Note: the PDK is modified. The flow below ran on IHP SG13G2 with a modified .lib file, in which the cells' delays, pin capacitances and power were randomly rescaled. The results are therefore not those of the original IHP SG13G2. The other PDK files (.lef, .gds, wire RC) are unchanged.

==> config.mk <==
export PLATFORM = ihp-sg13g2
export DESIGN_NAME = vec_mac_accel
export DESIGN_NICKNAME = d
export VERILOG_FILES = /design/src/rtl/vec_mac_accel.sv
export SDC_FILE = /design/constraint.sdc
export NUM_CORES = 1
export LEC_CHECK = 0
export BUFFER_PORTS_ARGS = -buffer_cell sg13g2_buf_2
export CAP_MARGIN = 20
export CORE_UTILIZATION = 68
export CTS_BUF_LIST = sg13g2_buf_16
export DETAILED_ROUTE_END_ITERATION = 16
export GPL_ROUTABILITY_DRIVEN = 0
export LIB_FILES = /design/modified/sg13g2_stdcell_typ_1p20V_25C.lib
export PLACE_DENSITY_LB_ADDON = 0.3
export SYNTH_ARGS = -nofsm -noshare
export SYNTH_HDL_FRONTEND = slang
export SYNTH_SLANG_ARGS = --single-unit
==> constraint.sdc <==
create_clock -name clk -period 11.4 [get_ports clk]
set_input_delay 1.71 -clock clk [delete_from_list [all_inputs] [get_ports clk]]
set_output_delay 1.71 -clock clk [all_outputs]
set_load 0.005 [all_outputs]
==> src/rtl/vec_mac_accel.sv <==
// Memory-mapped lane-serial multiply/accumulate co-processor: element-wise multiply or dot product.
// One lane per cycle while busy; completion raises done and a one-cycle irq pulse.
module vec_mac_accel #(
  parameter int DATA_W = 32,
  parameter int LANE_W = 8,
  parameter int ACC_W  = 32,
  parameter int CTR_W  = 16
) (
  input  logic              clk,
  input  logic              rst,
  input  logic [31:0]       addr,
  input  logic              wr_en,
  input  logic              accel_select,
  input  logic [DATA_W-1:0] data_in,
  output logic [DATA_W-1:0] data_out,
  output logic [CTR_W-1:0]  ctr,
  output logic              irq
);

  localparam int LANES  = DATA_W / LANE_W;
  localparam int PROD_W = 2 * LANE_W;
  localparam logic [CTR_W-1:0] LAST_LANE = CTR_W'(LANES - 1);

  localparam logic [2:0] R_CTRL = 3'd0;
  localparam logic [2:0] R_CTR  = 3'd1;
  localparam logic [2:0] R_A    = 3'd2;
  localparam logic [2:0] R_B    = 3'd3;
  localparam logic [2:0] R_C    = 3'd4;
  localparam logic [2:0] R_ACC  = 3'd5;

  typedef enum logic [1:0] {
    IDLE,
    RUN,
    DONE
  } state_t;

  state_t             state;
  logic [DATA_W-1:0]  a_reg;
  logic [DATA_W-1:0]  b_reg;
  logic [DATA_W-1:0]  c_reg;
  logic [ACC_W-1:0]   acc;
  logic [CTR_W-1:0]   counter;
  logic               mode_l;
  logic               signed_l;
  logic               done;
  logic               busy;

  logic [2:0] reg_sel;
  logic       wr;
  logic       ctrl_go;
  logic       ctrl_mode;
  logic       ctrl_signed;
  logic       ctrl_clr;
  logic       unused_addr;

  assign reg_sel     = addr[4:2];
  assign wr          = wr_en & accel_select;
  assign ctrl_go     = data_in[0];
  assign ctrl_mode   = data_in[1];
  assign ctrl_signed = data_in[2];
  assign ctrl_clr    = data_in[3];
  assign unused_addr = ^{addr[31:5], addr[1:0]};

  // Current lane operands, selected by the cycle counter.
  logic [LANE_W-1:0] a_lane;
  logic [LANE_W-1:0] b_lane;

  always_comb begin
    a_lane = '0;
    b_lane = '0;
    for (int i = 0; i < LANES; i++) begin
      if (counter == CTR_W'(i)) begin
        a_lane = a_reg[i*LANE_W +: LANE_W];
        b_lane = b_reg[i*LANE_W +: LANE_W];
      end
    end
  end

  logic signed [PROD_W-1:0] prod_s;
  logic        [PROD_W-1:0] prod_u;
  logic        [ACC_W-1:0]  prod_ext;

  // Low LANE_W bits of the product are identical for signed and unsigned operands.
  always_comb begin
    prod_s   = PROD_W'($signed(a_lane)) * PROD_W'($signed(b_lane));
    prod_u   = PROD_W'(a_lane) * PROD_W'(b_lane);
    prod_ext = signed_l ? ACC_W'(prod_s) : ACC_W'(prod_u);
  end

  logic [DATA_W-1:0] c_next;

  always_comb begin
    c_next = c_reg;
    for (int i = 0; i < LANES; i++) begin
      if (counter == CTR_W'(i)) begin
        c_next[i*LANE_W +: LANE_W] = prod_u[LANE_W-1:0];
      end
    end
  end

  logic [CTR_W-1:0] counter_inc;

  assign counter_inc = (counter == {CTR_W{1'b1}}) ? counter : counter + CTR_W'(1);

  always_ff @(posedge clk) begin
    if (rst) begin
      state    <= IDLE;
      a_reg    <= '0;
      b_reg    <= '0;
      c_reg    <= '0;
      acc      <= '0;
      counter  <= '0;
      mode_l   <= 1'b0;
      signed_l <= 1'b0;
      done     <= 1'b0;
      busy     <= 1'b0;
      irq      <= 1'b0;
    end else begin
      irq <= 1'b0;
      case (state)
        IDLE, DONE: begin
          if (wr && reg_sel == R_A) a_reg <= data_in;
          if (wr && reg_sel == R_B) b_reg <= data_in;
          if (wr && reg_sel == R_CTRL) begin
            if (ctrl_clr) acc <= '0;
            if (ctrl_go) begin
              state    <= RUN;
              mode_l   <= ctrl_mode;
              signed_l <= ctrl_signed;
              counter  <= '0;
              done     <= 1'b0;
              busy     <= 1'b1;
            end
          end
        end
        RUN: begin
          if (mode_l) acc   <= acc + prod_ext;
          else        c_reg <= c_next;
          counter <= counter_inc;
          if (counter == LAST_LANE) begin
            state <= DONE;
            done  <= 1'b1;
            busy  <= 1'b0;
            irq   <= 1'b1;
          end
        end
        default: state <= IDLE;
      endcase
    end
  end

  logic [DATA_W-1:0] acc_rd;

  generate
    if (ACC_W >= DATA_W) begin : g_acc_trunc
      assign acc_rd = acc[DATA_W-1:0];
    end else begin : g_acc_ext
      assign acc_rd = signed_l ? DATA_W'($signed(acc)) : DATA_W'(acc);
    end
  endgenerate

  logic [DATA_W-1:0] ctrl_rd;

  always_comb begin
    ctrl_rd           = '0;
    ctrl_rd[DATA_W-1] = done;
    ctrl_rd[DATA_W-2] = busy;
    ctrl_rd[2]        = signed_l;
    ctrl_rd[1]        = mode_l;
  end

  always_comb begin
    data_out = '0;
    case (reg_sel)
      R_CTRL:  data_out = ctrl_rd;
      R_CTR:   data_out = DATA_W'(counter);
      R_A:     data_out = a_reg;
      R_B:     data_out = b_reg;
      R_C:     data_out = c_reg;
      R_ACC:   data_out = acc_rd;
      default: data_out = '0;
    endcase
  end

  assign ctr = counter;

endmodule
==> ihp-sg13g2_excerpts/config.mk <==
# Excerpt of ihp-sg13g2/config.mk
# A value set with ?= is a default, which the design's own settings replace.
export DONT_USE_CELLS += \
sg13g2_lgcp_1 \
sg13g2_sighold \
sg13g2_slgcp_1 \
sg13g2_dfrbp_2
export CORE_MARGIN ?= 17.5
export PLACE_DENSITY ?= 0.65
export MIN_ROUTING_LAYER    ?= Metal2
export MAX_ROUTING_LAYER    ?= Metal5
==> ihp-sg13g2_excerpts/tech.lef <==
# Excerpt of ihp-sg13g2/lef/sg13g2_tech.lef
LAYER Metal2
  TYPE ROUTING ;
  DIRECTION VERTICAL ;
  PITCH 0.48 ;
  WIDTH 0.20 ;
END Metal2
LAYER Metal3
  TYPE ROUTING ;
  DIRECTION HORIZONTAL ;
  PITCH 0.42 ;
  WIDTH 0.20 ;
END Metal3
LAYER Metal4
  TYPE ROUTING ;
  DIRECTION VERTICAL ;
  PITCH 0.48 ;
  WIDTH 0.20 ;
END Metal4
LAYER Metal5
  TYPE ROUTING ;
  DIRECTION HORIZONTAL ;
  PITCH 0.42 ;
  WIDTH 0.20 ;
END Metal5
# Excerpt of ihp-sg13g2/lef/sg13g2_stdcell.lef
SITE CoreSite
  CLASS CORE ;
  SIZE 0.48 BY 3.78 ;
END CoreSite
==> ihp-sg13g2_excerpts/setRC.tcl <==
# Excerpt of ihp-sg13g2/setRC.tcl
# kohm/um and pF/um, for estimates until the routed wires are extracted.
set_layer_rc -layer Metal2 -resistance 2.53519E-03 -capacitance 1.69121E-04
set_layer_rc -layer Metal3 -resistance 1.54329E-03 -capacitance 1.82832E-04
set_layer_rc -layer Metal4 -resistance 6.31424E-04 -capacitance 1.66454E-04
set_layer_rc -layer Metal5 -resistance 6.84051E-04 -capacitance 8.57431E-05
set_wire_rc -signal -resistance 2.07259E-03 -capacitance 1.73072E-04
set_wire_rc -clock -resistance 2.48603E-03 -capacitance 1.44812E-04
==> ihp-sg13g2_excerpts/modified/cells.lib <==
/* modified .lib (not the original values) */
/* An excerpt, not the whole library; the values are the modified ones that the flow read. It holds,
   for a selection of cell families, the type with the most instances after synthesis of run 1. It
   also covers part of the worst setup path after layout of run 1. Some of that path's arcs have
   their delay table, with only the index points near the path's slews and loads. Where several
   tables fit an arc's edges, the slowest sets its delay; tables that set no delay on this path are
   left out. The other tables are samples, cut to their first index points. Other cells, attributes
   and tables are omitted. */
/* /design/modified/sg13g2_stdcell_typ_1p20V_25C.lib (modified) */
library (sg13g2_stdcell_typ_1p20V_25C) {
  delay_model : table_lookup;
  capacitive_load_unit (1,pf);
  leakage_power_unit : "1pW";
  time_unit : "1ns";
  voltage_unit : "1V";
  nom_voltage : 1.2;
  power_lut_template (POWER_7x7ds1) {
    variable_1 : input_transition_time;
    variable_2 : total_output_net_capacitance;
  }
  lu_table_template (TIMING_DELAY_7x7ds1) {
    variable_1 : input_net_transition;
    variable_2 : total_output_net_capacitance;
  }
  power_lut_template (passive_POWER_7x1ds1) {
    variable_1 : input_transition_time;
  }
  cell (sg13g2_a21oi_1) {
    area : 9.072;
    cell_leakage_power : 119.056;
    pin (Y) {
      direction : "output";
      function : "!((A1*A2)+B1)";
      internal_power () {
        related_pin : "B1";
        rise_power (POWER_7x7ds1) {
          index_1 ("0.0186, 0.0966");
          index_2 ("0.001, 0.0234, 0.039");
          values ( \
            "0.00125672, 0.00150747, 0.00148434", \
            "0.00122341, 0.00136801, 0.00139492" \
          );
        }
      }
    }
    pin (A1) {
      direction : "input";
      capacitance : 0.00316462;
    }
    pin (A2) {
      direction : "input";
      capacitance : 0.00320196;
    }
    pin (B1) {
      direction : "input";
      capacitance : 0.0030222;
    }
  }
  cell (sg13g2_a22oi_1) {
    area : 10.8486;
    pin (Y) {
      direction : "output";
      function : "!((A1*A2)+(B1*B2))";
      timing () {
        related_pin : "A1";
        timing_sense : negative_unate;
        timing_type : combinational;
        when : "(A2 * B1)";
        cell_rise (TIMING_DELAY_7x7ds1) {
          index_1 ("0.0186, 0.0966");
          index_2 ("0.001, 0.0234, 0.039");
          values ( \
            "0.039475, 0.135452, 0.201291", \
            "0.0598804, 0.159765, 0.225877" \
          );
        }
      }
    }
    pin (A1) {
      direction : "input";
      capacitance : 0.00325879;
    }
    pin (A2) {
      direction : "input";
      capacitance : 0.00325047;
    }
    pin (B1) {
      direction : "input";
      capacitance : 0.00318976;
    }
    pin (B2) {
      direction : "input";
      capacitance : 0.00316616;
    }
  }
  cell (sg13g2_and2_1) {
    area : 9.072;
    cell_leakage_power : 110.088;
    pin (X) {
      direction : "output";
      function : "(A*B)";
    }
    pin (A) {
      direction : "input";
      capacitance : 0.00254256;
    }
    pin (B) {
      direction : "input";
      capacitance : 0.00253612;
    }
  }
  cell (sg13g2_and4_1) {
    area : 14.5152;
    pin (X) {
      direction : "output";
      function : "(A*B*C*D)";
      timing () {
        related_pin : "C";
        timing_sense : positive_unate;
        timing_type : combinational;
        cell_rise (TIMING_DELAY_7x7ds1) {
          index_1 ("0.0966, 0.174");
          index_2 ("0.001, 0.0234");
          values ( \
            "0.142667, 0.215315", \
            "0.161438, 0.235085" \
          );
        }
      }
    }
    pin (A) {
      direction : "input";
      capacitance : 0.00236977;
    }
    pin (B) {
      direction : "input";
      capacitance : 0.00249579;
    }
    pin (C) {
      direction : "input";
      capacitance : 0.00249119;
    }
    pin (D) {
      direction : "input";
      capacitance : 0.00249915;
    }
  }
  cell (sg13g2_buf_1) {
    area : 7.2576;
    cell_leakage_power : 95.9758;
    pin (X) {
      direction : "output";
      function : "A";
      timing () {
        related_pin : "A";
        timing_sense : positive_unate;
        timing_type : combinational;
        cell_rise (TIMING_DELAY_7x7ds1) {
          index_1 ("0.0186, 0.0966, 0.174, 0.3294");
          index_2 ("0.0234, 0.039");
          values ( \
            "0.0830268, 0.114402", \
            "0.107444, 0.13887", \
            "0.122961, 0.154327", \
            "0.145947, 0.177254" \
          );
        }
      }
    }
    pin (A) {
      direction : "input";
      capacitance : 0.00248973;
    }
  }
  cell (sg13g2_dfrbpq_1) {
    area : 48.9888;
    cell_leakage_power : 607.514;
    pin (Q) {
      direction : "output";
      function : "IQ";
      timing () {
        related_pin : "CLK";
        timing_sense : non_unate;
        timing_type : rising_edge;
        cell_fall (TIMING_DELAY_7x7ds1) {
          index_1 ("0.0186, 0.0966, 0.174");
          index_2 ("0.0234, 0.039");
          values ( \
            "0.202844, 0.236419", \
            "0.239447, 0.273155", \
            "0.263944, 0.297614" \
          );
        }
      }
    }
    pin (CLK) {
      direction : "input";
      capacitance : 0.00227114;
      internal_power () {
        rise_power (passive_POWER_7x1ds1) {
          index_1 ("0.0186, 0.0966");
          values ( \
            "0.00751182, 0.00724914" \
          );
        }
      }
    }
    pin (D) {
      direction : "input";
      capacitance : 0.00116409;
    }
    pin (RESET_B) {
      direction : "input";
      capacitance : 0.00417106;
    }
    ff (IQ,IQN) {
      clear : "RESET_B'";
      clocked_on : "CLK";
      next_state : "D";
    }
  }
  cell (sg13g2_inv_1) {
    area : 5.4432;
    cell_leakage_power : 40.9521;
    pin (Y) {
      direction : "output";
      function : "!(A)";
      timing () {
        related_pin : "A";
        timing_sense : negative_unate;
        timing_type : combinational;
        cell_rise (TIMING_DELAY_7x7ds1) {
          index_1 ("0.0186, 0.0966, 0.174");
          index_2 ("0.001, 0.0234");
          values ( \
            "0.0158348, 0.0653706", \
            "0.0306717, 0.0980818", \
            "0.0380837, 0.123993" \
          );
        }
      }
    }
    pin (A) {
      direction : "input";
      capacitance : 0.00215059;
    }
  }
  cell (sg13g2_mux2_1) {
    area : 18.144;
    cell_leakage_power : 256.193;
    pin (X) {
      direction : "output";
      function : "(!S*A0)+(S*A1)";
      timing () {
        related_pin : "A0";
        timing_sense : positive_unate;
        timing_type : combinational;
        cell_rise (TIMING_DELAY_7x7ds1) {
          index_1 ("0.0186, 0.0966, 0.174");
          index_2 ("0.001, 0.0234, 0.039");
          values ( \
            "0.0590995, 0.111927, 0.145133", \
            "0.0856657, 0.138743, 0.172021", \
            "0.103744, 0.157489, 0.190874" \
          );
        }
      }
    }
    pin (A0) {
      direction : "input";
      capacitance : 0.00233566;
    }
    pin (A1) {
      direction : "input";
      capacitance : 0.00242307;
    }
    pin (S) {
      direction : "input";
      capacitance : 0.00424226;
    }
  }
  cell (sg13g2_nand2_1) {
    area : 7.2576;
    cell_leakage_power : 63.3716;
    pin (Y) {
      direction : "output";
      function : "!(A*B)";
      internal_power () {
        related_pin : "B";
        rise_power (POWER_7x7ds1) {
          index_1 ("0.0186, 0.0966, 0.174");
          index_2 ("0.001, 0.0234");
          values ( \
            "0.00189897, 0.0020426", \
            "0.00175046, 0.00191008", \
            "0.00186371, 0.00185004" \
          );
        }
      }
    }
    pin (A) {
      direction : "input";
      capacitance : 0.00279935;
    }
    pin (B) {
      direction : "input";
      capacitance : 0.00288878;
    }
  }
  cell (sg13g2_nand2b_1) {
    area : 9.072;
    pin (Y) {
      direction : "output";
      function : "!(!A_N*B)";
      timing () {
        related_pin : "B";
        timing_sense : negative_unate;
        timing_type : combinational;
        cell_fall (TIMING_DELAY_7x7ds1) {
          index_1 ("0.0186, 0.0966");
          index_2 ("0.001, 0.0234");
          values ( \
            "0.0344484, 0.12058", \
            "0.0556639, 0.152849" \
          );
        }
      }
    }
    pin (A_N) {
      direction : "input";
      capacitance : 0.00217491;
    }
    pin (B) {
      direction : "input";
      capacitance : 0.00293461;
    }
  }
  cell (sg13g2_nor2_1) {
    area : 7.2576;
    cell_leakage_power : 70.485;
    pin (Y) {
      direction : "output";
      function : "!(A+B)";
      timing () {
        related_pin : "B";
        timing_sense : negative_unate;
        timing_type : combinational;
        cell_fall (TIMING_DELAY_7x7ds1) {
          index_1 ("0.0966, 0.174, 0.3294");
          index_2 ("0.001, 0.0234");
          values ( \
            "0.0431965, 0.119781", \
            "0.0545436, 0.154157", \
            "0.0688692, 0.205559" \
          );
        }
      }
    }
    pin (A) {
      direction : "input";
      capacitance : 0.00243254;
    }
    pin (B) {
      direction : "input";
      capacitance : 0.00233525;
    }
  }
  cell (sg13g2_o21ai_1) {
    area : 9.072;
    cell_leakage_power : 107.644;
    pin (Y) {
      direction : "output";
      function : "!((A1+A2)*B1)";
      timing () {
        related_pin : "A1";
        timing_sense : negative_unate;
        timing_type : combinational;
        cell_fall (TIMING_DELAY_7x7ds1) {
          index_1 ("0.0966, 0.174, 0.3294");
          index_2 ("0.001, 0.0234");
          values ( \
            "0.0768728, 0.185383", \
            "0.0943803, 0.216613", \
            "0.117044, 0.267276" \
          );
        }
      }
    }
    pin (A1) {
      direction : "input";
      capacitance : 0.00300068;
    }
    pin (A2) {
      direction : "input";
      capacitance : 0.00297313;
    }
    pin (B1) {
      direction : "input";
      capacitance : 0.00285657;
    }
  }
  cell (sg13g2_or2_1) {
    area : 9.072;
    cell_leakage_power : 139.023;
    pin (X) {
      direction : "output";
      function : "(A+B)";
    }
    pin (A) {
      direction : "input";
      capacitance : 0.00278969;
    }
    pin (B) {
      direction : "input";
      capacitance : 0.00259575;
    }
  }
  cell (sg13g2_or3_1) {
    area : 12.7008;
    pin (X) {
      direction : "output";
      function : "(A+B+C)";
      timing () {
        related_pin : "B";
        timing_sense : positive_unate;
        timing_type : combinational;
        cell_rise (TIMING_DELAY_7x7ds1) {
          index_1 ("0.0186, 0.0966, 0.174");
          index_2 ("0.001, 0.0234");
          values ( \
            "0.0576044, 0.119647", \
            "0.0937859, 0.156408", \
            "0.117669, 0.181482" \
          );
        }
      }
    }
    pin (A) {
      direction : "input";
      capacitance : 0.00293148;
    }
    pin (B) {
      direction : "input";
      capacitance : 0.00285622;
    }
    pin (C) {
      direction : "input";
      capacitance : 0.00271548;
    }
  }
  cell (sg13g2_tiehi) {
    area : 7.2576;
    cell_leakage_power : 41.8076;
    pin (L_HI) {
      direction : "output";
      function : "1";
    }
  }
  cell (sg13g2_xnor2_1) {
    area : 14.5152;
    cell_leakage_power : 235.668;
    pin (Y) {
      direction : "output";
      function : "!(A^B)";
    }
    pin (A) {
      direction : "input";
      capacitance : 0.0047223;
    }
    pin (B) {
      direction : "input";
      capacitance : 0.00427418;
    }
  }
  cell (sg13g2_xor2_1) {
    area : 14.5152;
    pin (X) {
      direction : "output";
      function : "(A^B)";
      timing () {
        related_pin : "B";
        timing_sense : positive_unate;
        timing_type : combinational;
        when : "!A";
        cell_fall (TIMING_DELAY_7x7ds1) {
          index_1 ("0.0966, 0.174, 0.3294");
          index_2 ("0.001, 0.0234");
          values ( \
            "0.15144, 0.235621", \
            "0.180135, 0.266433", \
            "0.220815, 0.311326" \
          );
        }
      }
    }
    pin (A) {
      direction : "input";
      capacitance : 0.00482603;
    }
    pin (B) {
      direction : "input";
      capacitance : 0.00431391;
    }
  }
}
The following results are with the modified .lib, not the original.
# Yosys cells after proc, flatten, opt, wreduce, memory -nomap -nowiden
# Cells that the tools add are included.
# op_classes
bitwise_logic,3
add_sub_neg,2
mul,2
n_shift,0
n_div,0
reduce_logical,20
eq_ne,17
magnitude_cmp,0
mux,31
# ops
operator,n
one-hot mux 32 bit (6 select lines),1
two-way mux 32 bit,4
two-way mux 8 bit,8
one-hot mux 32 bit (2 select lines),1
two-way mux 16 bit,3
adder 32 bit,1
"equality test 16 x 2 -> 1 bit, second input constant",2
multiplier 8 x 8 -> 16 bit,2
one-hot mux 16 bit (2 select lines),1
AND reduction 3 bit,6
"adder 16 x 1 -> 16 bit, second input constant",1
"equality test 16 x 1 -> 1 bit, second input constant",1
"equality test 16 bit, second input constant",1
logical NOT 16 bit,1
"inequality test 2 bit, second input constant",6
AND reduction 4 bit,3
two-way mux 1 bit,7
"equality test 3 x 2 -> 1 bit, second input constant",2
"equality test 3 bit, second input constant",2
two-way mux 2 bit,3
one-hot mux 1 bit (2 select lines),2
one-hot mux 2 bit (2 select lines),1
AND reduction 2 bit,2
OR reduction 2 bit,2
other kinds (9),12
# totals
ramBits,0
romBits,0
out_inout_bits,49
latchBits,0
inputBits,68
wordCells,89
n_memories,0
register_bits,151

# Depth between registers and ports, before layout
# Gate-level depths: netlist of run 1.
# depth
ltp_word,10
mapped_depth,42
ltp_nobuf,28

# Worst setup path after synthesis of run 1
# No wires, ideal clock.
# synth_timing
path_type,register -> register
startpoint,"reg counter[10], in the netlist ctr[10]"
endpoint,reg acc[31]
period_less_slack_ns,4.330
t_required_ns,11.283
stages_incl_launch_ff,35
n_path_buf,6
arrival_time_ns,4.213
path_slack_ns,7.070
setup_ns,0.117
path_cell_list,dfrbpq_1 > buf_8 > nor4_2 > and4_1 > buf_8 > nand3_1 > xor2_1 > xnor2_1 > xnor2_1 > xnor2_1 > xnor2_1 > xnor2_1 > xor2_1 > xnor2_1 > xnor2_1 > a21o_2 > o21ai_1 > xnor2_1 > o21ai_1 > a221oi_1 > buf_4 > o21ai_1 > nand2_1 > o21ai_1 > a22oi_1 > buf_4 > or3_1 > a21oi_2 > a221oi_1 > buf_2 > buf_8 > or4_1 > o21ai_1 > xnor2_1 > nor2_1
# synth_via
elab_chain_cells,10
word_cells_on_any_way,18
classes_between,1 x add/sub; 2 x mul; 3 x eq/ne; 11 x mux; 1 x reduce/logical
# synth_lines
element,line,rtl
"start, declared",42,logic [CTR_W-1:0] counter;
"start signal, assigned",139,counter <= counter_inc;
logical NOT 16 bit,72,if (counter == CTR_W'(i)) begin
two-way mux 8 bit (4 in a row),72,
"multiplier 8 x 8 -> 16 bit, on equally long branches","86, 85",
two-way mux 32 bit *,87,prod_ext = signed_l ? ACC_W'(prod_s) : ACC_W'(prod_u);
adder 32 bit *,137,if (mode_l) acc <= acc + prod_ext;
two-way mux 32 bit *,137,
one-hot mux 32 bit (2 select lines) *,120,case (state)
"end signal, assigned",137,
"end, declared",41,logic [ACC_W-1:0] acc;
# Mark *: on every way between the ends. The rest lies on a longest branch, timed or not. The select of a mux whose other input is x is not followed.
# A chain may end at the register's enable or synchronous reset.

# Final worst setup path of run 1
# layout_timing
startpoint,"reg counter[6], in the netlist ctr[6]"
endpoint,reg acc[20]
# The elaborated chain is that of the path after synthesis.

# The excerpt's cells in the synthesized netlist of run 1
# synth_cells_by_type
cell_type,n,total_area_um2
nand2_1,381,2765.1
buf_1,233,1691.0
a21oi_1,229,2077.5
o21ai_1,208,1887.0
nor2_1,178,1291.9
dfrbpq_1,151,7397.3
xnor2_1,134,1945.0
a22oi_1,90,976.4
inv_1,67,364.7
xor2_1,52,754.8
mux2_1,49,889.1
and2_1,45,408.2
nand2b_1,28,254.0
or2_1,22,199.6
or3_1,8,101.6
and4_1,2,29.0
tiehi,1,7.3
other types (21),360,4459.8
total,2238,27499.3

# Slew, load and delay along the final worst setup path of run 1
# Extracted parasitics: loads include the wires, and delays are computed at the effective capacitance, not at the whole load.
# layout_path_start
path_type,register -> register
launch_clk_at_ns,0.2053
# layout_path_arcs
cell_type,arc,edge_in_out,input_wire_delay_ns,input_transition_ns,load_pF,arc_delay_ns,out_arrival_ns
dfrbpq_1,CLK to Q,rise to fall,0.0000,0.0144,0.0353,0.2263,0.4316
nor4_2,A to Y,fall to rise,0.0005,0.1100,0.0083,0.1833,0.6154
and4_1,C to X,rise to rise,0.0001,0.1347,0.0199,0.2134,0.8288
buf_1,A to X,rise to rise,0.0005,0.0909,0.0366,0.1316,0.9609
buf_1,A to X,rise to rise,0.0010,0.1112,0.0293,0.1218,1.0837
buf_1,A to X,rise to rise,0.0006,0.0904,0.0265,0.1117,1.1959
nand3_1,A to Y,rise to fall,0.0002,0.0824,0.0120,0.1239,1.3200
xor2_1,B to X,fall to fall,0.0000,0.1236,0.0066,0.1825,1.5025
xnor2_1,B to Y,fall to rise,0.0001,0.0984,0.0166,0.2349,1.7375
xnor2_1,B to Y,rise to rise,0.0002,0.2284,0.0056,0.1979,1.9356
xnor2_1,B to Y,rise to rise,0.0000,0.1435,0.0156,0.2489,2.1845
xnor2_1,B to Y,rise to rise,0.0001,0.2234,0.0123,0.2507,2.4353
[... 9 more ...],n/a,n/a,n/a,n/a,n/a,n/a,n/a
o21ai_1,A1 to Y,rise to fall,0.0004,0.2173,0.0128,0.1693,4.6841
a21oi_2,A2 to Y,fall to rise,0.0002,0.1351,0.0166,0.0993,4.7836
nand2b_1,B to Y,rise to fall,0.0003,0.0723,0.0089,0.0820,4.8659
a22oi_1,A1 to Y,fall to rise,0.0001,0.0612,0.0154,0.1135,4.9795
or3_1,B to X,rise to rise,0.0002,0.1202,0.0137,0.1367,5.1164
nand3_1,B to Y,rise to fall,0.0003,0.0614,0.0200,0.1695,5.2862
a21oi_2,A2 to Y,fall to rise,0.0004,0.1744,0.0314,0.1424,5.4290
nand4_1,C to Y,rise to fall,0.0012,0.1176,0.0300,0.3152,5.7453
buf_1,A to X,fall to fall,0.0004,0.3218,0.0365,0.1597,5.9055
o21ai_1,A1 to Y,fall to rise,0.0007,0.0869,0.0089,0.1560,6.0621
xnor2_1,B to Y,rise to rise,0.0002,0.1288,0.0063,0.1695,6.2318
nor2_1,B to Y,rise to fall,0.0001,0.1287,0.0029,0.0553,6.2872
# layout_capture
arrival_time_ns,6.2872
t_required_ns,11.4879
path_slack_ns,5.2007

The following results are with the modified .lib, not the original.
==> results.ini, run 1 <==
[cts]
clock_latency_ns=0.21
clock_sinks=151
postCtsSetupBuffers=0
cts_resized=0
htreeDepth=5
root_buffer=buf_16
cts_buffers=49
holdBufCountCts=0
clkTransAtPathRegs_ns=0.01
cts.path.max_buffers=3
cts_tree=done

[logic_synthesis]
yosysTopAreaCell=dfrbpq_1
synth_area_leaders=dfrbpq_1 (27%), nand2_1 (10%), a21oi_1 (7.6%)
postSynthAreaPerCell_sq_um=12.29
synthDominantCellAreaShare_pct=26.90
yosys_warnings=1
seq_area_frac_synth_pct=26.90
netlist_instances=2238
synth_seq_cells=151
syn-cell-area_sq_um=27500
ys_types=38

[floorplan]
row_count=52
start_util_pct=69.74
ios=117
taps=0
core_area_sq_um=39440
die_w_um=236.1
die-area_sq_um=55750
die_y_um=236.1

[global_routing]
grt_pass1_wl_mm=109.9
grt_pass1_vias=15600
grt_remaining_overflow=0
grt_start_max_net_pins=17
antenna_found_initial=0
grt.total_usage_pct=16.81

[run]
maxCapViolations=0

[power]
power_density_nw_per_um2=37.83
leakage_nw=637.8
peakVddDrop_uv=906.8

[worst_setup_path]
reg2reg_from=ctr[6]
worstSetupPathType=reg2reg
critPathLaunchType=flop
slowest_delay_ns=0.54
reg2reg_depth=32
cp.required_ns=11.49
crit_path_max_fanout=8
cp_slowest_cell=xnor2_1
crit_arrival_ns=6.29
critical_path.most_common_cell=xnor2_1
worst-r2r-setup-slack_ns=5.20
reg2reg_to=acc[20]
endpoint_kind=flop

[sta]
finalSetupViolations=0
fmax_mhz=161.3
drv_slew=0
hold_ws_ns=0.2632
relSlewSlack_pct=70.67
fin_crit_sh_pct=54.38
tns_ns=0
min_period_ns=6.199
finClkSkew_ns=0.008900
tightest_slew_ns=0.7354
hold_viol_final=0
drv_fanout=1
rsz0062_at_grt=false

[finish]
final_util_pct=77.29
final_common_cell=nand2_1
final_cell_mix=nand2_1 (381), a21oi_1 (229), o21ai_1 (208)
layout.nets=2463
syn_to_final_growth_pct=10.83
antenna_cells=0
drive_gt1_share_pct=6.203

[place]
io_buffers=87
hpwl_mm=53.47

[drt]
drt-metal2-wl_mm=33.05
drt_wl_total_mm=71.80
ant_nets=0
wl_per_cell_um=29.89
top_layer=Metal5
wl_metal3_mm=27.80
via_per_inst=7.183
drc=0
firstDrtPassIters=5
vias=17250
wl_metal4_mm=10.68
drt_iter0_markers=1788

[worst_hold_path]
whs_path_depth=2
min_from=c_reg[1]
hold_class=reg2reg
holdPathEnd=c_reg[1]

[run_status]
outcome=complete, but fails checks
violations=fanout limit

==> synth_stat cells (all sizes together) <==
master,number
nor3,57
xor2,52
and2,47
buf,277
tiehi,1
a21oi,232
nor4,12
a221oi,31
nand2,382
nor2b,31
or3,8
nand2b,28
inv,67
mux2,49
nor2,179
nand3b,20
dfrbpq,151
a22oi,90
xnor2,134
o21ai,208
and4,2
nand3,79
or2,22
a21o,25
or4,13
and3,10
nand4,14
mux4,17
==> cells by family after synthesis <==
kind of cell / count (synthesis) / share of synthesized area [%]
AND/OR/NAND/NOR: 904 / 27.30
AO/OA/AOI/OAI: 586 / 20.92
buffers and inverters: 344 / 9.442
XOR/XNOR: 186 / 9.818
flip-flops: 151 / 26.90
multiplexers: 66 / 5.588
other: 1 / 0.02639
==> critical path: cells and delay by family (launching register included) <==
| kind | cells | cell delay [ns] |
|---|---|---|
| flip-flops | 1 | 0.23 |
| XOR/XNOR | 11 | 2.74 |
| buffers and inverters | 4 | 0.52 |
| AND/OR/NAND/NOR | 10 | 1.67 |
| AO/OA/AOI/OAI | 7 | 0.89 |
==> routing by layer <==
metal	vias to the layer above	track usage, %
Metal1	7859	-
Metal2	7865	43.49
Metal3	1473	22.72
Metal4	56	3.504
Metal5	-	0
==> how the worst max path moves through the flow <==
| stage | start | endpoint | slack [ns] | cells past startpoint |
|---|---|---|---|---|
| 2_1_floorplan | ctr[10] | acc[31] | 7.07 | 34 |
| 3_3_place_gp | ctr[6] | acc[19] | 5.73 | 32 |
| 3_5_place_dp | ctr[15] | acc[19] | 5.45 | 32 |
| 4_1_cts | ctr[6] | acc[20] | 5.30 | 32 |
| 5_1_grt | ctr[6] | acc[20] | 4.69 | 32 |
| 6_report | ctr[6] | acc[20] | 5.20 | 32 |
==> metrics by stage <==
| stage | setup WS [ns] | power [W] | area [sq um] | cells |
|---|---|---|---|---|
| final | 5.201 | 0.001153 | 30480 | 2402 |
| after global routing | 4.691 | 0.001176 | 30480 | 2402 |
| after detailed placement | 5.448 | 0.0005406 | 28210 | 2344 |
| after floorplan | 7.070 | 0.0005252 | 28590 | 2388 |
| after global placement | 5.733 | 0.0005394 | 28210 | 2344 |
| after CTS | 5.301 | 0.001142 | 30480 | 2402 |
==> where the power goes <==
group | switching, W | total, W | internal (W)
Sequential | 0.00000256 | 0.000495 | 0.000492
Combinational | 0.0000365 | 0.0000487 | 0.0000119
Clock | 0.000239 | 0.000609 | 0.000370
Total | 0.000278 | 0.00115 | 0.000874
==> cell type report <==
cell class                      count  area, sq um
Sequential cell                   151         7397
Clock buffer                       49         2223
Timing Repair Buffer              233         1849
Multi-Input combinational cell   1742        17500
Inverter                           67        364.7
Tie cell                          151         1096
Fill cell                        1698         8958
Clock inverter                      9        48.99
No activity file was read; power rests on OpenSTA's default activity.
==> run 2: changes to the inputs <==
CORE_UTILIZATION = 63   (was 68)
clock period = 6.3 ns   (was 11.4 ns; I/O delays follow)
The following results are with the modified .lib, not the original.
==> run 2 against run 1 <==
Against the previous run: the flow still finishes with violations (fanout limit); clock skew about the same; global-route usage down 1.5 points; worst setup slack got worse by 4.7 ns; non-clock buffer count rose by 8; fmax is 7.6% higher; hold slack better by 0.0011 ns; total power grew 80%; largest power group unchanged.
==> results.ini, run 2 (synthesized netlist as in run 1, its figures left out) <==
[worst_setup_path]
endpoint_kind=flop  ; unchanged
crit_arrival_ns=5.85  ; was 6.29 ns
crit_start=ctr[6]  ; unchanged
cp_slowest_cell=a221oi_1  ; was xnor2_1
slowest_delay_ns=0.32  ; was 0.54 ns
critPathLaunchType=flop  ; unchanged
critical_path.most_common_cell=xnor2_1  ; unchanged
reg2reg_from=ctr[6]  ; unchanged
worstSetupPathType=reg2reg  ; unchanged
cp.required_ns=6.39  ; was 11.49 ns
crit_path_max_fanout=8  ; unchanged

[global_routing]
grt_pass1_wl_mm=106.8  ; was 109.9 mm
antenna_found_initial=0  ; unchanged
grt_remaining_overflow=0  ; unchanged
grt_start_max_net_pins=17  ; unchanged
grt_pass1_vias=15490  ; was 15,600
grt.total_usage_pct=15.31  ; was 16.81%

[drt]
ant_nets=0  ; unchanged
via_per_inst=6.981  ; was 7.183
drt_wl_total_mm=69.47  ; was 71.80 mm
vias=16820  ; was 17,250
firstDrtPassIters=5  ; unchanged
wl_per_cell_um=28.83  ; was 29.89 um
drc=0  ; unchanged
drt_iter0_markers=1848  ; was 1,788

[cts]
cts_buffers=49  ; unchanged
cts_tree=done  ; unchanged
clock_sinks=151  ; unchanged
cts_resized=0  ; unchanged
clkTransAtPathRegs_ns=0.01  ; about the same
htreeDepth=5  ; unchanged
cts.path.max_buffers=3  ; unchanged
clock_latency_ns=0.20  ; was 0.21 ns
root_buffer=buf_16  ; unchanged

[power]
p_sw_w=0.0004887  ; was 0.0002782 W
p_total_w=0.002071  ; was 0.001153 W
power_density_nw_per_um2=67.82  ; was 37.83 nW/um^2
leakage_nw=754.0  ; was 637.8 nW
swShare_pct=23.59  ; was 24.13%
combPwrFrac_pct=4.2  ; about the same
p_int_w=0.001582  ; was 0.0008742 W
peakVddDrop_uv=2436  ; was 906.8 uV
clkPwrFrac_pct=52.6  ; was 52.9%
seqPwrFrac_pct=43.2  ; was 42.9%

[place]
io_buffers=87  ; unchanged
hpwl_mm=53.73  ; was 53.47 mm

[floorplan]
row_count=54  ; was 52
start_util_pct=64.68  ; was 69.74%
die_y_um=243.9  ; was 236.1 um
ios=117  ; unchanged
taps=0  ; unchanged
die_w_um=243.9  ; was 236.1 um
die-area_sq_um=59500  ; was 55,750 sq um
core_area_sq_um=42520  ; was 39,440 sq um

[finish]
final_cell_mix=nand2_1 (381), a21oi_1 (229), o21ai_1 (208)  ; unchanged
final_common_cell=nand2_1  ; unchanged
n_fill_cell=2064  ; was 1,698
syn_to_final_growth_pct=11.05  ; was 10.83%
layout.nets=2471  ; was 2,463
antenna_cells=0  ; unchanged
drive_gt1_share_pct=6.266  ; was 6.203%

[run_status]
violations=fanout limit  ; unchanged
outcome=complete, but fails checks  ; unchanged

[sta]
relSlewSlack_pct=76.23  ; was 70.67%
hold_viol_final=0  ; unchanged
tns_ns=0  ; unchanged
fin_crit_sh_pct=91.48  ; was 54.38%
fmax_mhz=173.5  ; was 161.3 MHz
drv_slew=0  ; unchanged
rsz0062_at_grt=false  ; unchanged
tightest_slew_ns=0.5961  ; was 0.7354 ns
drv_fanout=1  ; unchanged
finalSetupViolations=0  ; unchanged
finClkSkew_ns=0.008584  ; was 0.008900 ns
min_period_ns=5.763  ; was 6.199 ns

[run]
maxCapViolations=0  ; unchanged

[worst_hold_path]
hold_class=reg2reg  ; unchanged
min_from=c_reg[10]  ; was c_reg[1]

==> run 2: worst paths after layout <==
| kind | slack [ns] | depth (start not counted) | end |
|---|---|---|---|
| worst min register to register | 0.26 | 2 | c_reg[10] |
| worst max-delay path | 0.54 | 31 | acc[20] |
| worst max register to register | 0.54 | 31 | acc[20] |
| worst min-delay path | 0.26 | 2 | c_reg[10] |
==> run 2: cell type report <==
class	instances	area, sq um	area share [%]
clock buffer	49	2223	7.277
clock inverter	9	48.99	0.1604
inverter	67	364.7	1.194
multi-input combinational	1742	17500	57.30
sequential	151	7397	24.22
tie	151	1096	3.588
timing repair buffer	241	1911	6.256
==> run 2: through the flow <==
| step | worst slack, ns | hold WS [ns] | std cells | cell area, sq um | util (%) |
|---|---|---|---|---|---|
| final | 0.5366 | 0.2643 | 2410 | 30540 | 71.83 |
| after global routing | 0.009204 | 0.2775 | 2410 | 30540 | 71.83 |
| after CTS | 0.4587 | 0.2644 | 2404 | 30490 | 71.71 |
| after detailed placement | 0.4655 | 0.2604 | 2346 | 28220 | 66.37 |
| after global placement | 0.8037 | 0.2542 | 2346 | 28220 | 66.37 |
| after floorplan | 1.970 | 0.2463 | 2388 | 28590 | - |
==> run 2: routing by layer <==
layer / global-route usage [%] / wire (um)
Metal5: 0.04125 / 184
Metal4: 2.770 / 9425
Metal3: 21.34 / 27490
Metal2: 39.22 / 32370
==> run 2: what timing repair did <==
| action | 4_1_cts | 5_1_grt |
|---|---|---|
| setup endpoints to repair | 0 | 14 |
| setup buffers | 0 | 6 |
| hold buffers | 0 | 0 |
==> run 2: critical path, delay by kind of cell (launching register included) <==
kind | cells | cell delay, ns
buffers and inverters | 3 | 0.34
flip-flops | 1 | 0.23
AO/OA/AOI/OAI | 8 | 1.35
AND/OR/NAND/NOR | 9 | 1.28
XOR/XNOR | 11 | 2.41
==> run 2: power by group through the flow <==
stage | logic [W] | registers, W | clock network (W)
3_3_place_gp | 0.0000770 | 0.000899 | 0
6_report | 0.0000862 | 0.000895 | 0.00109
4_1_cts | 0.0000808 | 0.000895 | 0.00108
2_1_floorplan | 0.0000534 | 0.000897 | 0
3_5_place_dp | 0.0000791 | 0.000899 | 0
5_1_grt | 0.0000938 | 0.000895 | 0.00113
==> run 3: changes to the inputs <==
PLACE_DENSITY = 0.89   (was unset)
PLACE_DENSITY_LB_ADDON = unset   (was 0.3)
The following results are with the modified .lib, not the original.
==> run 3 against run 2 <==
Against the previous run: the run still ends with fanout limit unresolved; global-route usage is 0.75 points higher; sequential share of layout area about the same; sequential power is essentially flat; sequential cell count stayed put; highest routed layer unchanged; cell count up 0.17%; hold slack improved by 0.0041 ns.
==> results.ini, run 3 (synthesized netlist as in run 1, its figures left out) <==
[run_status]
violations=fanout limit  ; unchanged
outcome=complete, but fails checks  ; unchanged

[drt]
drc=0  ; unchanged
ant_nets=0  ; unchanged
drt_iter0_markers=1907  ; was 1,848
via_per_inst=7.202  ; was 6.981
firstDrtPassIters=5  ; unchanged
vias=17390  ; was 16,820
wl_per_cell_um=30.43  ; was 28.83 um
drt_wl_total_mm=73.46  ; was 69.47 mm

[cts]
postCtsSetupBuffers=0  ; unchanged
holdBufCountCts=0  ; unchanged
root_buffer=buf_16  ; unchanged
cts.path.max_buffers=3  ; unchanged
cts_tree=done  ; unchanged
cts_resized=0  ; unchanged
clkTransAtPathRegs_ns=0.02  ; was 0.01 ns
clock_sinks=151  ; unchanged
htreeDepth=5  ; unchanged
clock_latency_ns=0.21  ; was 0.20 ns
cts_buffers=49  ; unchanged

[power]
peakVddDrop_uv=3694  ; was 2436 uV
leakage_nw=772.5  ; was 754.0 nW
power_density_nw_per_um2=68.16  ; was 67.82 nW/um^2
p_total_w=0.002084  ; was 0.002071 W

[worst_setup_path]
cp.required_ns=6.39  ; about the same
crit_path_max_fanout=8  ; unchanged
crit_arrival_ns=6.02  ; was 5.85 ns
critPathLaunchType=flop  ; unchanged
worstSetupPathType=reg2reg  ; unchanged
crit_buf_inv=3  ; unchanged
slowest_delay_ns=0.46  ; was 0.32 ns
critical_path.most_common_cell=xnor2_1  ; unchanged
path_delay_family=XOR/XNOR gates  ; unchanged
endpoint_kind=flop  ; unchanged
cp_slowest_cell=xor2_1  ; was a221oi_1

[sta]
fin_crit_sh_pct=94.07  ; was 91.48%
finClkSkew_ns=0.01299  ; was 0.008584 ns
min_period_ns=5.926  ; was 5.763 ns
drv_fanout=1  ; unchanged
drv_slew=0  ; unchanged
layout_setup_ws_ns=0.3736  ; was 0.5366 ns
tns_ns=0  ; unchanged
fmax_mhz=168.7  ; was 173.5 MHz
tightest_slew_ns=0.6092  ; was 0.5961 ns
finalSetupViolations=0  ; unchanged
relSlewSlack_pct=75.70  ; was 76.23%
hold_viol_final=0  ; unchanged

[global_routing]
metal4_usage_pct=3.678  ; was 2.770%
gr-usage-metal2_pct=41.02  ; was 39.22%
grt_pass1_vias=15980  ; was 15,490
grt_use_metal3_pct=21.93  ; was 21.34%
grt_start_max_net_pins=17  ; unchanged
busiest_layer=Metal2  ; unchanged
grt_pass1_wl_mm=112.0  ; was 106.8 mm
antenna_found_initial=0  ; unchanged
grt.total_usage_pct=16.07  ; was 15.31%
grt_remaining_overflow=0  ; unchanged

[floorplan]
die-area_sq_um=59500  ; unchanged
core_area_sq_um=42520  ; unchanged
start_util_pct=64.68  ; unchanged
die_w_um=243.9  ; unchanged
row_count=54  ; unchanged
die_y_um=243.9  ; unchanged
taps=0  ; unchanged
ios=117  ; unchanged

[worst_hold_path]
hold_class=reg2reg  ; unchanged

[finish]
syn_to_final_growth_pct=11.19  ; was 11.05%
drive_gt1_share_pct=6.338  ; was 6.266%
final_cells=2414  ; was 2,410
layout.nets=2475  ; was 2,471
antenna_cells=0  ; unchanged
final_common_cell=nand2_1  ; unchanged
final_cell_mix=nand2_1 (381), a21oi_1 (229), o21ai_1 (208)  ; unchanged

[place]
io_buffers=87  ; unchanged
dp_cells=2351  ; was 2,346
hpwl_mm=53.48  ; was 53.73 mm
dpl_worst_slack_ns=0.6026  ; was 0.4655 ns

[run]
maxCapViolations=0  ; unchanged

## run 3: changes by cell type in the layout (fill, tap and decap cells not counted), sizes merged
cell  before  now
buf      290  294
## run 3: layer usage
metal	routed length [um]	up-vias
Metal5	191	-
Metal4	10810	40
Metal3	28680	1426
Metal2	33780	8028
Metal1	-	7892
## run 3: where the power goes
| group | internal, W | total, W | switching [W] |
|---|---|---|---|
| Combinational | 0.0000217 | 0.0000890 | 0.0000671 |
| Sequential | 0.000891 | 0.000895 | 0.00000450 |
| Clock | 0.000670 | 0.00110 | 0.000430 |
## run 3: final timing paths
check	endpoint	start	cells past startpoint	slack (ns)
worst max-delay path	acc[21]	ctr[0]	29	0.37
worst min-delay path	c_reg[0]	c_reg[0]	2	0.27
worst max register to register	acc[21]	ctr[0]	29	0.37
worst min register to register	c_reg[0]	c_reg[0]	2	0.27
## run 3: area by class of cell
| class | count | area (sq um) |
|---|---|---|
| Tie cell | 151 | 1096 |
| Sequential cell | 151 | 7397 |
| Inverter | 67 | 364.7 |
| Fill cell | 1933 | 11940 |
| Timing Repair Buffer | 245 | 1949 |
| Clock buffer | 49 | 2223 |
| Clock inverter | 9 | 48.99 |
| Multi-Input combinational cell | 1742 | 17500 |
## run 3: per-stage QoR
step	utilization (%)	hold WS (ns)	area (sq um)
6_report	71.91	0.2684	30580
5_1_grt	71.91	0.2826	30580
4_1_cts	71.82	0.2661	30540
3_5_place_dp	66.48	0.2570	28270
3_3_place_gp	66.48	0.2539	28270
2_1_floorplan	-	0.2463	28590
## run 3: worst reg2reg max path, delay by kind of cell, from the launching register on
family	cells	stage delay, ns
xor+xnor	9	2.38
compound gates	8	1.25
simple gates	8	1.07
buf+inv	3	0.53
mux	1	0.30
flops	1	0.27
